===== config.mk =====
export PLATFORM = ihp-sg13g2
export DESIGN_NAME = lcd_write_ctrl
export DESIGN_NICKNAME = d
export VERILOG_FILES = /design/src/rtl/lcd_pkg.sv /design/src/rtl/lcd_timer.sv /design/src/rtl/lcd_write_ctrl.sv
export SDC_FILE = /design/constraint.sdc
export NUM_CORES = 1
export LEC_CHECK = 0
export BUFFER_PORTS_ARGS = -buffer_cell sg13g2_buf_2
export CAP_MARGIN = 20
export CORE_ASPECT_RATIO = 1.2
export CORE_UTILIZATION = 50
export DETAILED_ROUTE_END_ITERATION = 6
export GPL_TIMING_DRIVEN = 0
export HOLD_SLACK_MARGIN = 0.06
export PLACE_DENSITY = 0.78
export SYNTH_ARGS = -nofsm -noshare
export SYNTH_HDL_FRONTEND = slang
export SYNTH_SLANG_ARGS = --single-unit

===== constraint.sdc =====
create_clock -name i_clk -period 1.25 [get_ports i_clk]
set_input_delay 0.0625 -clock i_clk [delete_from_list [all_inputs] [get_ports i_clk]]
set_output_delay 0.0625 -clock i_clk [all_outputs]
set_load 0.05 [all_outputs]

===== src/rtl/lcd_pkg.sv =====
// lcd_pkg: shared types and constants for the HD44780-style LCD write controller.
//   - lcd_state_e   : controller FSM state encoding
//   - CMD_*         : LCD command bytes used by the controller
//   - INIT_ROM      : power-up init command sequence (INIT_LEN entries)
//   - init_rom()    : safe indexed access to INIT_ROM
//   - is_long_cmd() : selects the long (clear/home) execution wait
//   - max_int()     : helper used to size the shared timer
package lcd_pkg;

    typedef enum logic [2:0] {
        ST_POWERUP = 3'd0,
        ST_INIT    = 3'd1,
        ST_IDLE    = 3'd2,
        ST_SETUP   = 3'd3,
        ST_PULSE   = 3'd4,
        ST_HOLD    = 3'd5,
        ST_WAIT    = 3'd6
    } lcd_state_e;

    localparam logic [7:0] CMD_CLEAR     = 8'h01;
    localparam logic [7:0] CMD_HOME      = 8'h02;
    localparam logic [7:0] CMD_FUNC_8B2L = 8'h38;
    localparam logic [7:0] CMD_DISP_ON   = 8'h0C;
    localparam logic [7:0] CMD_ENTRY_INC = 8'h06;

    localparam int INIT_LEN = 6;

    localparam logic [7:0] INIT_ROM [INIT_LEN] = '{
        CMD_FUNC_8B2L, CMD_FUNC_8B2L, CMD_FUNC_8B2L,
        CMD_DISP_ON, CMD_CLEAR, CMD_ENTRY_INC
    };

    // Indexed ROM read; out-of-range indices return 0 rather than X.
    function automatic logic [7:0] init_rom(input logic [2:0] idx);
        logic [7:0] val;
        case (idx)
            3'd0:    val = INIT_ROM[0];
            3'd1:    val = INIT_ROM[1];
            3'd2:    val = INIT_ROM[2];
            3'd3:    val = INIT_ROM[3];
            3'd4:    val = INIT_ROM[4];
            3'd5:    val = INIT_ROM[5];
            default: val = 8'h00;
        endcase
        return val;
    endfunction

    // Clear/home (0x01..0x03 as commands) need the long execution wait.
    function automatic logic is_long_cmd(input logic rs, input logic [7:0] data);
        return (rs == 1'b0) &&
               ((data == CMD_CLEAR) || (data == CMD_HOME) || (data == 8'h03));
    endfunction

    function automatic int max_int(input int a, input int b);
        return (a > b) ? a : b;
    endfunction

endpackage


===== src/rtl/lcd_timer.sv =====
// lcd_timer: load/count/done down-counter shared by every timed FSM state.
//   i_clk      : clock
//   i_reset    : asynchronous active-high reset (count cleared)
//   i_load     : load i_load_val this edge (takes priority over counting)
//   i_load_val : value to load (duration minus one)
//   o_done     : count has reached zero; the counter stops there, never wraps
module lcd_timer #(
    parameter int WIDTH = 8
) (
    input  logic             i_clk,
    input  logic             i_reset,
    input  logic             i_load,
    input  logic [WIDTH-1:0] i_load_val,
    output logic             o_done
);

    logic [WIDTH-1:0] count_r;

    // Down-counter: load has priority, otherwise decrement until zero and hold.
    always_ff @(posedge i_clk or posedge i_reset) begin
        if (i_reset) begin
            count_r <= {WIDTH{1'b0}};
        end else if (i_load) begin
            count_r <= i_load_val;
        end else if (count_r != {WIDTH{1'b0}}) begin
            count_r <= count_r - {{(WIDTH-1){1'b0}}, 1'b1};
        end else begin
            count_r <= count_r;
        end
    end

    assign o_done = (count_r == {WIDTH{1'b0}});

endmodule


===== src/rtl/lcd_write_ctrl.sv =====
// lcd_write_ctrl: drives an HD44780-style 8-bit write-only LCD bus from a
// valid/ready write port, with setup / enable-pulse / hold / execution timing.
//
// Optional feature macro: LCD_INIT_SEQ_EN
//   defined   : after reset wait T_POWERUP cycles, then replay the built-in
//               init ROM before accepting writes.
//   undefined : no power-up wait or init; the FSM reaches IDLE on the first
//               edge after reset and o_init_done is set from that edge.
//
// Ports:
//   i_clk, i_reset        : clock, asynchronous active-high reset
//   i_wr_vld/rs/data      : write request (rs 0 = command, 1 = data)
//   o_wr_rdy              : high only in IDLE; a write is accepted on vld & rdy
//   o_init_done           : init complete, sticky until reset
//   o_lcd_on              : LCD power enable, 1 from the first edge after reset
//   o_lcd_en/rs/rw/data   : LCD bus (rw tied to 0)
//
// All outputs are registered and computed from the next state, so each bus
// phase lasts exactly its programmed number of cycles.
module lcd_write_ctrl
    import lcd_pkg::*;
#(
    parameter int T_SETUP    = 2,
    parameter int T_EN       = 12,
    parameter int T_HOLD     = 2,
    parameter int T_CMD_WAIT = 2000,
    parameter int T_CLR_WAIT = 80000,
    parameter int T_POWERUP  = 750000
) (
    input  logic       i_clk,
    input  logic       i_reset,
    input  logic       i_wr_vld,
    input  logic       i_wr_rs,
    input  logic [7:0] i_wr_data,
    output logic       o_wr_rdy,
    output logic       o_init_done,
    output logic       o_lcd_on,
    output logic       o_lcd_en,
    output logic       o_lcd_rs,
    output logic       o_lcd_rw,
    output logic [7:0] o_lcd_data
);

    localparam int T_MAX = max_int(max_int(max_int(T_SETUP, T_EN), max_int(T_HOLD, T_CMD_WAIT)),
                                   max_int(T_CLR_WAIT, T_POWERUP));
    localparam int TW    = $clog2(T_MAX) + 1;

    lcd_state_e    state_r, state_s;
    logic          lcd_rs_r, lcd_rs_s;
    logic [7:0]    lcd_data_r, lcd_data_s;
    logic          lcd_en_r;
    logic          wr_rdy_r;
    logic          init_done_r, init_done_s;
    logic          lcd_on_r;
    logic          tmr_load_s;
    logic [TW-1:0] tmr_val_s;
    logic          tmr_done_s;

`ifdef LCD_INIT_SEQ_EN
    logic [2:0]    step_r, step_s;
    // armed_r marks that the power-up count has been loaded; the timer
    // comes out of reset at zero, so the first POWERUP edge loads it.
    logic          armed_r, armed_s;
`endif

    lcd_timer #(
        .WIDTH (TW)
    ) u_timer (
        .i_clk      (i_clk),
        .i_reset    (i_reset),
        .i_load     (tmr_load_s),
        .i_load_val (tmr_val_s),
        .o_done     (tmr_done_s)
    );

    // Next-state, latched bus values and timer control.
    always_comb begin
        state_s     = state_r;
        lcd_rs_s    = lcd_rs_r;
        lcd_data_s  = lcd_data_r;
        init_done_s = init_done_r;
        tmr_load_s  = 1'b0;
        tmr_val_s   = {TW{1'b0}};
`ifdef LCD_INIT_SEQ_EN
        step_s      = step_r;
        armed_s     = armed_r;
`endif
        case (state_r)
            ST_POWERUP: begin
`ifdef LCD_INIT_SEQ_EN
                if (!armed_r) begin
                    armed_s    = 1'b1;
                    tmr_load_s = 1'b1;
                    tmr_val_s  = TW'(T_POWERUP - 1);
                end else if (tmr_done_s) begin
                    state_s = ST_INIT;
                    step_s  = 3'd0;
                end else begin
                    state_s = ST_POWERUP;
                end
`else
                state_s     = ST_IDLE;
                init_done_s = 1'b1;
`endif
            end
            ST_INIT: begin
`ifdef LCD_INIT_SEQ_EN
                lcd_rs_s   = 1'b0;
                lcd_data_s = init_rom(step_r);
                state_s    = ST_SETUP;
                tmr_load_s = 1'b1;
                tmr_val_s  = TW'(T_SETUP - 1);
`else
                state_s    = ST_IDLE;
`endif
            end
            ST_IDLE: begin
                // wr_rdy_r is only high in IDLE, so a vld arriving on the
                // edge that enters IDLE waits for the next edge.
                if (i_wr_vld && wr_rdy_r) begin
                    lcd_rs_s   = i_wr_rs;
                    lcd_data_s = i_wr_data;
                    state_s    = ST_SETUP;
                    tmr_load_s = 1'b1;
                    tmr_val_s  = TW'(T_SETUP - 1);
                end else begin
                    state_s = ST_IDLE;
                end
            end
            ST_SETUP: begin
                if (tmr_done_s) begin
                    state_s    = ST_PULSE;
                    tmr_load_s = 1'b1;
                    tmr_val_s  = TW'(T_EN - 1);
                end else begin
                    state_s = ST_SETUP;
                end
            end
            ST_PULSE: begin
                if (tmr_done_s) begin
                    state_s    = ST_HOLD;
                    tmr_load_s = 1'b1;
                    tmr_val_s  = TW'(T_HOLD - 1);
                end else begin
                    state_s = ST_PULSE;
                end
            end
            ST_HOLD: begin
                if (tmr_done_s) begin
                    state_s    = ST_WAIT;
                    tmr_load_s = 1'b1;
                    if (is_long_cmd(lcd_rs_r, lcd_data_r)) begin
                        tmr_val_s = TW'(T_CLR_WAIT - 1);
                    end else begin
                        tmr_val_s = TW'(T_CMD_WAIT - 1);
                    end
                end else begin
                    state_s = ST_HOLD;
                end
            end
            ST_WAIT: begin
                if (tmr_done_s) begin
`ifdef LCD_INIT_SEQ_EN
                    if (init_done_r) begin
                        state_s = ST_IDLE;
                    end else if (step_r == 3'(INIT_LEN - 1)) begin
                        state_s     = ST_IDLE;
                        init_done_s = 1'b1;
                    end else begin
                        state_s = ST_INIT;
                        step_s  = step_r + 3'd1;
                    end
`else
                    state_s = ST_IDLE;
`endif
                end else begin
                    state_s = ST_WAIT;
                end
            end
            default: begin
                state_s = ST_POWERUP;
            end
        endcase
    end

    // State and registered outputs; EN/ready are decoded from the next state.
    always_ff @(posedge i_clk or posedge i_reset) begin
        if (i_reset) begin
            state_r     <= ST_POWERUP;
            lcd_rs_r    <= 1'b0;
            lcd_data_r  <= 8'h00;
            lcd_en_r    <= 1'b0;
            wr_rdy_r    <= 1'b0;
            init_done_r <= 1'b0;
            lcd_on_r    <= 1'b0;
        end else begin
            state_r     <= state_s;
            lcd_rs_r    <= lcd_rs_s;
            lcd_data_r  <= lcd_data_s;
            lcd_en_r    <= (state_s == ST_PULSE);
            wr_rdy_r    <= (state_s == ST_IDLE);
            init_done_r <= init_done_s;
            lcd_on_r    <= 1'b1;
        end
    end

`ifdef LCD_INIT_SEQ_EN
    // Init sequencing registers.
    always_ff @(posedge i_clk or posedge i_reset) begin
        if (i_reset) begin
            step_r  <= 3'd0;
            armed_r <= 1'b0;
        end else begin
            step_r  <= step_s;
            armed_r <= armed_s;
        end
    end
`endif

    assign o_wr_rdy    = wr_rdy_r;
    assign o_init_done = init_done_r;
    assign o_lcd_on    = lcd_on_r;
    assign o_lcd_en    = lcd_en_r;
    assign o_lcd_rs    = lcd_rs_r;
    assign o_lcd_rw    = 1'b0;
    assign o_lcd_data  = lcd_data_r;

endmodule


==> results of run 1 <==
[stage by stage]
step,std cells,util,instance area (um2),TNS [ns]
floorplan,172,-,3250,0
global placement,196,0.571,3460,-2.89
detailed placement,206,0.583,3540,-5.33
CTS,243,0.662,4020,0
global route,259,0.704,4270,-1.25
finish,259,0.704,4270,-0.0841
[power groups by stage]
| stage | Combinational [mW] | Sequential [mW] | Clock, mW |
|---|---|---|---|
| 3_5_place_dp | 1.16 | 2.44 | 0 |
| 2_1_floorplan | 0.606 | 2.66 | 0 |
| 5_1_grt | 1.50 | 2.44 | 0.598 |
| 3_3_place_gp | 1.11 | 2.41 | 0 |
| 6_report | 1.39 | 2.40 | 0.553 |
| 4_1_cts | 1.30 | 2.43 | 0.553 |
[cell usage in the layout, fill, tap and decap left out, types with 4 or more instances in the layout]
master,count
buf_1,33
buf_2,31
dfrbpq_1,29
o21ai_1,22
buf_4,15
xnor2_1,12
mux2_1,10
nand2_1,9
dlygate4sd3_1,9
inv_1,8
dfrbpq_2,8
nor3_1,7
nor2_1,6
nand4_1,5
nor4_2,4
nand2b_1,4
nor4_1,4
nor2b_1,4
a21oi_1,4
[path summary, 6_finish.rpt]
kind	start	end	slack, ns	depth (start not counted)
worst max-delay path	u_timer.count_r[6]	state_r[2]	-0.02	8
worst min-delay path	i_reset	u_timer.count_r[9]	0.16	3
worst max register to register	u_timer.count_r[6]	state_r[2]	-0.02	8
worst min register to register	o_init_done	o_init_done	0.32	1
max in group asynchronous	i_reset	o_lcd_data[3]	0.59	5
min in group i_clk	i_wr_vld	u_timer.count_r[0]	0.18	4
[sequential cells by signal, summed over array words and instances (netlist names)]
signal	count
o_lcd_en	1
o_lcd_rs	1
o_lcd_on	1
o_lcd_data	8
u_timer.count_r	21
o_wr_rdy	1
o_init_done	1
state_r	3
[critical path, cell delays in order (launching register included)]
cell      delay (ns)
dfrbpq_2        0.20
nor4_2          0.18
nand2b_1        0.11
buf_1           0.08
or4_2           0.28
buf_8           0.11
buf_1           0.06
nand3_1         0.05
nand3_1         0.08
[metal layers]
metal,track usage,vias up,part of all wire
Metal5,0,-,0
Metal4,0.00249,0,0.033
Metal3,0.0925,57,0.36
Metal2,0.187,709,0.60
Metal1,-,807,-
[kinds of logic (layout without fill, tap and decap cells)]
family	Yosys count	count (layout)	synth area share
buffers and inverters	13	100	0.0274
DFF	37	37	0.558
AOI/OAI and AO/OA	31	31	0.0911
muxes	10	10	0.0559
other	2	2	0.00447
xor gates and xnor gates	15	15	0.0671
and+or+nand+nor	64	64	0.196
[synth_stat cells (all sizes together)]
cell | count | area [um2]
or4 | 2 | 30.8
a21oi | 5 | 45.4
nand4 | 5 | 54.4
and4 | 3 | 43.5
a221oi | 1 | 14.5
or2 | 2 | 18.1
inv | 5 | 27.2
nor4 | 8 | 120
nor2b | 6 | 54.4
a21o | 2 | 25.4
buf | 8 | 61.7
nor2 | 9 | 65.3
nand2b | 4 | 36.3
and2 | 1 | 9.07
nor3 | 8 | 72.6
nand2 | 12 | 90.7
xor2 | 3 | 43.5
tielo | 1 | 7.26
mux2 | 10 | 181
xnor2 | 12 | 174
dfrbpq | 37 | 1810
a22oi | 1 | 10.8
nand3 | 3 | 27.2
tiehi | 1 | 7.26
and3 | 1 | 12.7
o21ai | 22 | 200
[area by class of cell]
class                           instances  area (um2)  share of cell area
Sequential cell                        37        1830               0.428
Multi-Input combinational cell        120        1380               0.324
Timing Repair Buffer                   77         804               0.188
Clock buffer                            9         131              0.0306
Buffer                                  6        67.1              0.0157
Inverter                                5        27.2             0.00637
Clock inverter                          3        16.3             0.00382
Tie cell                                2        14.5             0.00340
[repair_timing]
action | 4_1_cts | 5_1_grt
endpoints found under the setup margin | 28 | 29
pin swaps | 12 | 15
endpoints found under the hold margin | 9 | 0
setup buffers | 18 | 19
gates resized for setup | 17 | 26
hold buffers | 9 | 0
==> results.md, run 1 <==
- Area growth syn-to-layout: 31.6%
- RSZ-0062 raised after global routing: yes
- Tap cells: 0
- Sw frac: 0.288
- Core area: 6070 um2
- Critical path class: reg -> reg
- Final Hold Viols: 0
- P_int: 3.10 mW
- Final worst slack: -0.0231 ns
- H-tree Lvls: 3
- Mapped Area: 3250 um2
- Row cnt: 22
- Die area: 13400 um2
- Metal4 WL: 211 um
- Total grt overflow: 0
- IO buf count: 24
- Clk Latency, worst-skew pair: 0.23 ns
- Seq cells post-synth: 37
- Clock Path Buffers: 2
- TritonCTS clock tree: done
- Clock power frac: 0.127
- Wirelength per Cell: 24.6 um
- Initial drt markers: 85
- Antenna cells: 0
- CTS Sinks: 37
- Synth warnings: 1
- Max-fanout violation count: 0
- RePlAce Congestion: 0.477
- Power share of the combinational group: 0.320
- Status: finished, violations left
- Setup crit start kind: flop
- Final setup violation count: 8
- Max-Cap Viols: 0
- Fmax: 785 MHz
- Die Span X: 109 um
- Drt first pass iters: 4
- Skew final: around 0.0049 ns
- DP Wirelength: 4300 um
- Sw power: 1.25 mW
- Crit path max fanout: 5
- Yosys cell types: 30
- Initial antenna violation count: 0
- CTS Buf Count: 9
- Syn nets: 184
- Worst relative slew slack: 0.898
- Power density cells: about 1000 nW/um2
- Seq/Total Area, Yosys: 0.558
- Root Buffer: buf_4
- Metal3 wire length: 2320 um
- Tcrit/Tclk final: 1.02
- Die height: between 100 and 150 um
- Leak: between 100 and 150 nW
- Setup WS pre-CTS: -0.356 ns
- Vias in the first global route: ~1600
- Layout Nets: 270
- Post-Route WL: 6370 um
- Worst hold path type: in -> async
- Largest net degree at the start of global routing: 9
- CP endpoint kind: flop
- Worst-Margin Slew: 0.257 ns
- Final period demand of the worst path: about 1.3 ns
- Remaining DRCs: 0
- Number of fill cells in the layout: 270
- Post-route ant nets: 0
- Pins over their slew limit: 0
- Failing checks: setup timing
- Critical Path AT: between 1 and 1.5 ns
- Syn Area/Cell: 18.9 um2
- Vias per cell: slightly above 6
- Initial core utilization: 0.535
- Num ports: 26
- Via count: 1573
- CTS clk-pin slew, worst paths: 0.04 ns
- Routed Metal2 length: 3840 um
- Required time worst endpoint: ~1.4 ns
- Max VDD drop: 5.98 mV
- Final Power: 4.35 mW
- Global-route wire length before repair: approximately 9900 um
- Fraction of layout cells with a size suffix above 1: 0.293
- Total track usage: 0.0671
- Min Hold Slack: approximately 0.16 ns
- Cells after Synth: around 170
- Sequential power share: 0.553
Power figures use the tool's default switching activity.
==> run 2: changes to the inputs <==
--- a/config.mk
+++ b/config.mk
@@ -5,7 +5,7 @@
 export SDC_FILE = /design/constraint.sdc
 export NUM_CORES = 1
 export LEC_CHECK = 0
-export BUFFER_PORTS_ARGS = -buffer_cell sg13g2_buf_2
+export BUFFER_PORTS_ARGS = -buffer_cell sg13g2_buf_4
 export CAP_MARGIN = 20
 export CORE_ASPECT_RATIO = 1.2
 export CORE_UTILIZATION = 50
==> constraint.sdc (replaced) <==
create_clock -name i_clk -period 1.25 [get_ports i_clk]
set_input_delay 0.125 -clock i_clk [delete_from_list [all_inputs] [get_ports i_clk]]
set_output_delay 0.125 -clock i_clk [all_outputs]
set_load 0.05 [all_outputs]
==> run 2 against run 1 <==
The flow still finishes with violations (setup timing). Critical path type unchanged. Highest routed layer is now Metal5. Non-clock buffer count fell by 10. Largest power group unchanged. Cell area decreased by 0.98%. Global-route usage is 0.11 points higher. Routed wire length shrank 0.93%.
==> results.md, run 2 (synthesis results as in run 1) <==
- Final setup violation count: 16 (+8)
- Tcrit/Tclk final: 1.04 (+0.0201)
- Total grt overflow: 0 (unchanged)
- Power share of the combinational group: 0.335 (+0.015)
- Root Buffer: buf_4
- Max-fanout violation count: 0 (unchanged)
- Setup WS pre-CTS: -0.328 ns (+0.0284 ns)
- Max VDD drop: 9.09 mV (+52%)
- P_int: 3.18 mW (+2.6%)
- Max-Cap Viols: 0 (unchanged)
- Final Hold Viols: 0 (unchanged)
- TritonCTS clock tree: done
- Leak: 148 nW (+2.3%)
- Skew final: 0.00301 ns (-0.00186 ns)
- Vias per cell: 6.15 (+1.2%)
- Largest net degree at the start of global routing: 9 (unchanged)
- Setup crit start kind: flop
- Cts hold-fix bufs: 0 (-9)
- Most frequent cells in the layout: buf_4 (37), buf_1 (33), dfrbpq_1 (28), o21ai_1 (22), xnor2_1 (12)
- CP endpoint kind: flop
- Post-route ant nets: 0 (unchanged)
- Crit path max fanout: 6 (+1)
- Max reg flops: 21 (unchanged)
- Post-layout util: 0.697 (-0.00688)
- Clock Path Buffers: 2 (unchanged)
- Min Hold Slack: 0.0935 ns (-0.0702 ns)
- Worst-Margin Slew: 0.270 ns (+0.0133 ns)
- Post-Route WL: 6310 um (-0.93%)
- Core area: 6070 um2 (unchanged)
- CTS Buf Count: 9 (unchanged)
- Power density cells: 1060 nW/um2 (+3.8%)
- Flop2flop setup slack: -0.05 ns (-0.03 ns)
- Status: finished, violations left
- DR top layer: Metal5
- Num ports: 26 (unchanged)
- Die Span X: 109 um (unchanged)
- Critical Path AT: 1.39 ns (about the same)
- Commonest non-fill, non-tap cell in the layout: buf_4
- Initial drt markers: 112 (+32%)
- Pins over their slew limit: 0 (unchanged)
- Critical path class: reg -> reg
- CTS Sinks: 37 (unchanged)
- Sequential power share: 0.545 (-0.008)
- CTS clk-pin slew, worst paths: 0.04 ns (about the same)
- Antenna cells: 0 (unchanged)
- DP Wirelength: 4330 um (+0.72%)
- Sw frac: 0.289 (+0.000932)
- H-tree Lvls: 3 (unchanged)
- Metal4 WL: 372 um (+76%)
- Most flops, register: u_timer.count_r
- Tap cells: 0 (unchanged)
- Routed Metal2 length: 3590 um (-6.5%)
- Via count: 1531 (-2.7%)
- Die height: 123 um (unchanged)
- Row cnt: 22 (unchanged)
- Layout Nets: 260 (-3.7%)
- Remaining DRCs: 0 (unchanged)
- IO buf count: 24 (unchanged)
- Initial core utilization: 0.535 (unchanged)
- RSZ-0062 raised after global routing: yes
- Drt first pass iters: 4 (unchanged)
- Area growth syn-to-layout: 30.3%
- Worst relative slew slack: 0.892 (-0.00529)
- Failing checks: setup timing
- Wirelength per Cell: 25.3 um (+3.1%)
- Required time worst endpoint: 1.34 ns (-0.02 ns)
- Final period demand of the worst path: 1.30 ns (+0.0251 ns)
- Clock power frac: 0.120 (-0.007)
- Fmax: 770 MHz (-1.9%)
- Fraction of layout cells with a size suffix above 1: 0.309 (+0.0158)
- Die area: 13400 um2 (unchanged)
- RePlAce Congestion: 0.476 (-0.29%)
- Total track usage: 0.0682 (+0.00114)
- Vias in the first global route: 1577 (+1.6%)
- Worst hold path type: in -> reg
- Sw power: 1.29 mW (+3.1%)
- Clk Latency, worst-skew pair: 0.22 ns (about the same)
- Metal3 wire length: 2330 um (+0.13%)
- Global-route wire length before repair: 10200 um (+2.8%)
- Final Power: 4.47 mW (+2.8%)
- Final worst slack: -0.0482 ns (-0.0251 ns)
- Initial antenna violation count: 0 (unchanged)
## run 2: layout make-up
cell class              count  area [um2]
plain buffers               5        54.4
clock buffers               9         131
clock inverters             3        16.3
fillers                   263        1840
inverters                   5        27.2
multi-input cells         120        1400
flip-flops and latches     37        1830
tie cells                   2        14.5
repair buffers             68         758
## run 2: worst paths after layout
kind,start,end,cells past startpoint
max,u_timer.count_r[2],u_timer.count_r[5],9
min,i_wr_data[1],o_lcd_data[1],2
max reg2reg,u_timer.count_r[2],u_timer.count_r[5],9
min reg2reg,o_init_done,o_init_done,1
max in group asynchronous,i_reset,u_timer.count_r[14],5
min in group asynchronous,i_reset,u_timer.count_r[9],3
## run 2: layer usage
layer / up-vias / track usage
Metal4: 4 / 0.00178
Metal5: - / 0
Metal1: 786 / -
Metal2: 682 / 0.196
Metal3: 59 / 0.0899
## run 2: power by group through the flow
stage | registers, mW | clock network, mW | logic, mW
2_1_floorplan | 2.66 | 0 | 0.606
3_3_place_gp | 2.42 | 0 | 1.19
3_5_place_dp | 2.45 | 0 | 1.24
4_1_cts | 2.43 | 0.543 | 1.40
5_1_grt | 2.47 | 0.593 | 1.61
6_report | 2.44 | 0.534 | 1.50
## run 2: through the flow
| step | setup TNS [ns] | std cells | cell area, um2 |
|---|---|---|---|
| final | -0.394 | 249 | 4230 |
| after global routing | -2.45 | 249 | 4230 |
| after CTS | 0 | 243 | 4080 |
| after detailed placement | -5.24 | 206 | 3670 |
| after global placement | -2.84 | 196 | 3590 |
| after floorplan | 0 | 172 | 3250 |
## run 2: what timing repair did
item / 4_1_cts / 5_1_grt
cloned: 0 / 0
pin swaps: 13 / 12
resized for setup: 20 / 22
setup buffers: 31 / 7
endpoints found under the setup margin: 30 / 31
## run 2: critical path: stages, from the launching register on
cell and delay, ns:
dfrbpq_2 0.20, nor4_2 0.16, buf_2 0.12, nand2_2 0.06
buf_2 0.11, nor4_2 0.14, buf_1 0.11, nand4_1 0.11
buf_4 0.13, o21ai_1 0.04
==> run 3: changes to the inputs <==
--- a/config.mk
+++ b/config.mk
@@ -12,7 +12,7 @@
 export DETAILED_ROUTE_END_ITERATION = 6
 export GPL_TIMING_DRIVEN = 0
 export HOLD_SLACK_MARGIN = 0.06
-export PLACE_DENSITY = 0.78
+export PLACE_DENSITY = 0.8
 export SYNTH_ARGS = -nofsm -noshare
 export SYNTH_HDL_FRONTEND = slang
 export SYNTH_SLANG_ARGS = --single-unit
==> run 3 against run 2 <==
The run still ends with setup timing unresolved. Global-route usage is 0.39 points lower. Routed wire length is 6.4% higher. Setup slack worse by 0.053 ns. Flip-flop and latch count stayed put. Register-to-register slack worse by 0.05 ns. Sequential share of layout area is 0.52 points lower. Maximum frequency is 3.9% lower. Critical path depth is 2 lower. Non-clock buffer count is 5 higher. Critical endpoint is now u_timer.count_r[0]. Largest power group unchanged. Highest routed layer is now Metal4.
==> results.md, run 3 (synthesis results as in run 1) <==
- Status: finished, violations left
- Failing checks: setup timing
- Max stage delay on crit path: 0.27 ns (+0.07 ns)
- Power share of the combinational group: 0.343 (+0.008)
- CTS Sinks: 37 (unchanged)
- Worst hold path type: in -> reg
- Max-Cap Viols: 0 (unchanged)
- Worst relative slew slack: 0.893 (+0.00111)
- Wirelength per Cell: 26.4 um (+4.3%)
- Critical Path Slowest Stage Cell: or4_2
- Skew final: 0.00390 ns (+0.000891 ns)
- Core area: 6070 um2 (unchanged)
- Tap cells: 0 (unchanged)
- Crit path max fanout: 4 (-2)
- Vias in the first global route: 1546 (-2.0%)
- Row cnt: 22 (unchanged)
- Clock Path Buffers: 2 (unchanged)
- Worst-Margin Slew: 0.267 ns (-0.00279 ns)
- Drt first pass iters: 4 (unchanged)
- Tcrit/Tclk final: 1.08 (+0.0424)
- Largest net degree at the start of global routing: 9 (unchanged)
- Critical Path AT: 1.45 ns (+0.06 ns)
- Root Buffer: buf_4
- Post-layout util: 0.705 (+0.00777)
- Sequential power share: 0.538 (-0.007)
- Max reg flops: 21 (unchanged)
- Hold path depth: 2 (unchanged)
- Num ports: 26 (unchanged)
- Vias per cell: 6.36 (+3.4%)
- RePlAce Congestion: 0.541 (+14%)
- Pins over their slew limit: 0 (unchanged)
- Remaining DRCs: 0 (unchanged)
- Clock power frac: 0.119 (about the same)
- CP endpoint kind: flop
- Power density cells: 1060 nW/um2 (+0.38%)
- Min Hold Slack: 0.0892 ns (-0.00428 ns)
- Die height: 123 um (unchanged)
- CTS Buf Count: 9 (unchanged)
- Final Hold Viols: 0 (unchanged)
- Initial antenna violation count: 0 (unchanged)
- Max VDD drop: 6.19 mV (-32%)
- Post-route setup TNS: -0.565 ns (-0.171 ns)
- RSZ-0062 raised after global routing: yes
- Global-route wire length before repair: 9530 um (-6.4%)
- IO buf count: 24 (unchanged)
- Final period demand of the worst path: 1.35 ns (+0.0529 ns)
- DP Wirelength: 4290 um (-0.85%)
- Post-route ant nets: 0 (unchanged)
- Die area: 13400 um2 (unchanged)
- H-tree Lvls: 3 (unchanged)
- Initial core utilization: 0.535 (unchanged)
- Max-fanout violation count: 0 (unchanged)
- Clk Latency, worst-skew pair: 0.22 ns (about the same)
- Final Power: 4.54 mW (+1.5%)
- Sw power: 1.33 mW (+2.8%)
- Final worst slack: -0.101 ns (-0.0529 ns)
- Number of fill cells in the layout: 265 (+0.76%)
- Setup WS pre-CTS: -0.358 ns (-0.0302 ns)
- Area growth syn-to-layout: 31.7%
- Initial drt markers: 66 (-41%)
- Via count: 1615 (+5.5%)
- Fraction of layout cells with a size suffix above 1: 0.299 (-0.0100)
- Leak: 145 nW (-2.1%)
- Layout Nets: 265 (+1.9%)
- Most frequent cells in the layout: buf_1 (37), buf_4 (37), dfrbpq_1 (29), o21ai_1 (22), xnor2_1 (12)
- P_int: 3.21 mW (+0.96%)
- Worst path depth: 7 (-2)
- Fmax: 740 MHz (-3.9%)
- Crit path cell chain: nor4_2 > nand2b_1 > buf_1 > or4_2 > buf_8 > nor3_1 > o21ai_1
- Cts hold-fix bufs: 0 (unchanged)
- Final setup violation count: 15 (-1)
- Critical path class: reg -> reg
- Total track usage: 0.0643 (-0.00395)
- Worst Reg-to-Reg Cells: 7 (-2)
- Sw frac: 0.292 (+0.00377)
- Required time worst endpoint: 1.34 ns (about the same)
- Post-Route WL: 6720 um (+6.4%)
- CTS clk-pin slew, worst paths: 0.04 ns (about the same)
- Buf/Inv on CP: 2 (-2)
- Setup crit start kind: flop
- Die Span X: 109 um (unchanged)
- TritonCTS clock tree: done
- Most flops, register: u_timer.count_r
- CP top delay family: simple AND/OR/NAND/NOR gates
- Antenna cells: 0 (unchanged)
- Total grt overflow: 0 (unchanged)
## run 3: path summary, 6_finish.rpt
kind,start,slack [ns],endpoint
worst max-delay path,u_timer.count_r[9],-0.10,u_timer.count_r[0]
worst min-delay path,i_wr_data[2],0.09,o_lcd_data[2]
worst max register to register,u_timer.count_r[9],-0.10,u_timer.count_r[0]
worst min register to register,o_init_done,0.32,o_init_done
max in group asynchronous,i_reset,0.49,o_lcd_on
min in group asynchronous,i_reset,0.26,u_timer.count_r[9]
## run 3: layout make-up
class | instances | area (um2) | area share
plain buffers | 5 | 54.4 | 0.0127
clock buffers | 9 | 131 | 0.0305
clock inverters | 3 | 16.3 | 0.00382
inverters | 5 | 27.2 | 0.00636
multi-input cells | 120 | 1390 | 0.325
flip-flops and latches | 37 | 1830 | 0.427
tie cells | 2 | 14.5 | 0.00339
repair buffers | 73 | 818 | 0.191
## run 3: metal layers
| layer | GRT usage | up-vias | wire, um |
|---|---|---|---|
| Metal1 | - | 801 | - |
| Metal2 | 0.176 | 754 | 3650 |
| Metal3 | 0.0922 | 60 | 2750 |
| Metal4 | 0 | 0 | 307 |
| Metal5 | 0 | - | 0 |
## run 3: what timing repair did
item / 4_1_cts / 5_1_grt
endpoints found under the setup margin: 30 / 26
setup buffers: 17 / 22
gates resized for setup: 15 / 27
pin swaps: 10 / 13
## run 3: power groups by stage
stage | Clock (mW) | Sequential (mW) | Combinational, mW
2_1_floorplan | 0 | 2.66 | 0.606
3_3_place_gp | 0 | 2.42 | 1.20
3_5_place_dp | 0 | 2.45 | 1.25
4_1_cts | 0.546 | 2.44 | 1.33
5_1_grt | 0.587 | 2.48 | 1.66
6_report | 0.539 | 2.44 | 1.56
## run 3: stage by stage
step	instances	area (um2)
CTS	232	3980
finish	254	4280
detailed placement	206	3670
global placement	196	3590
floorplan	172	3250
global route	254	4280
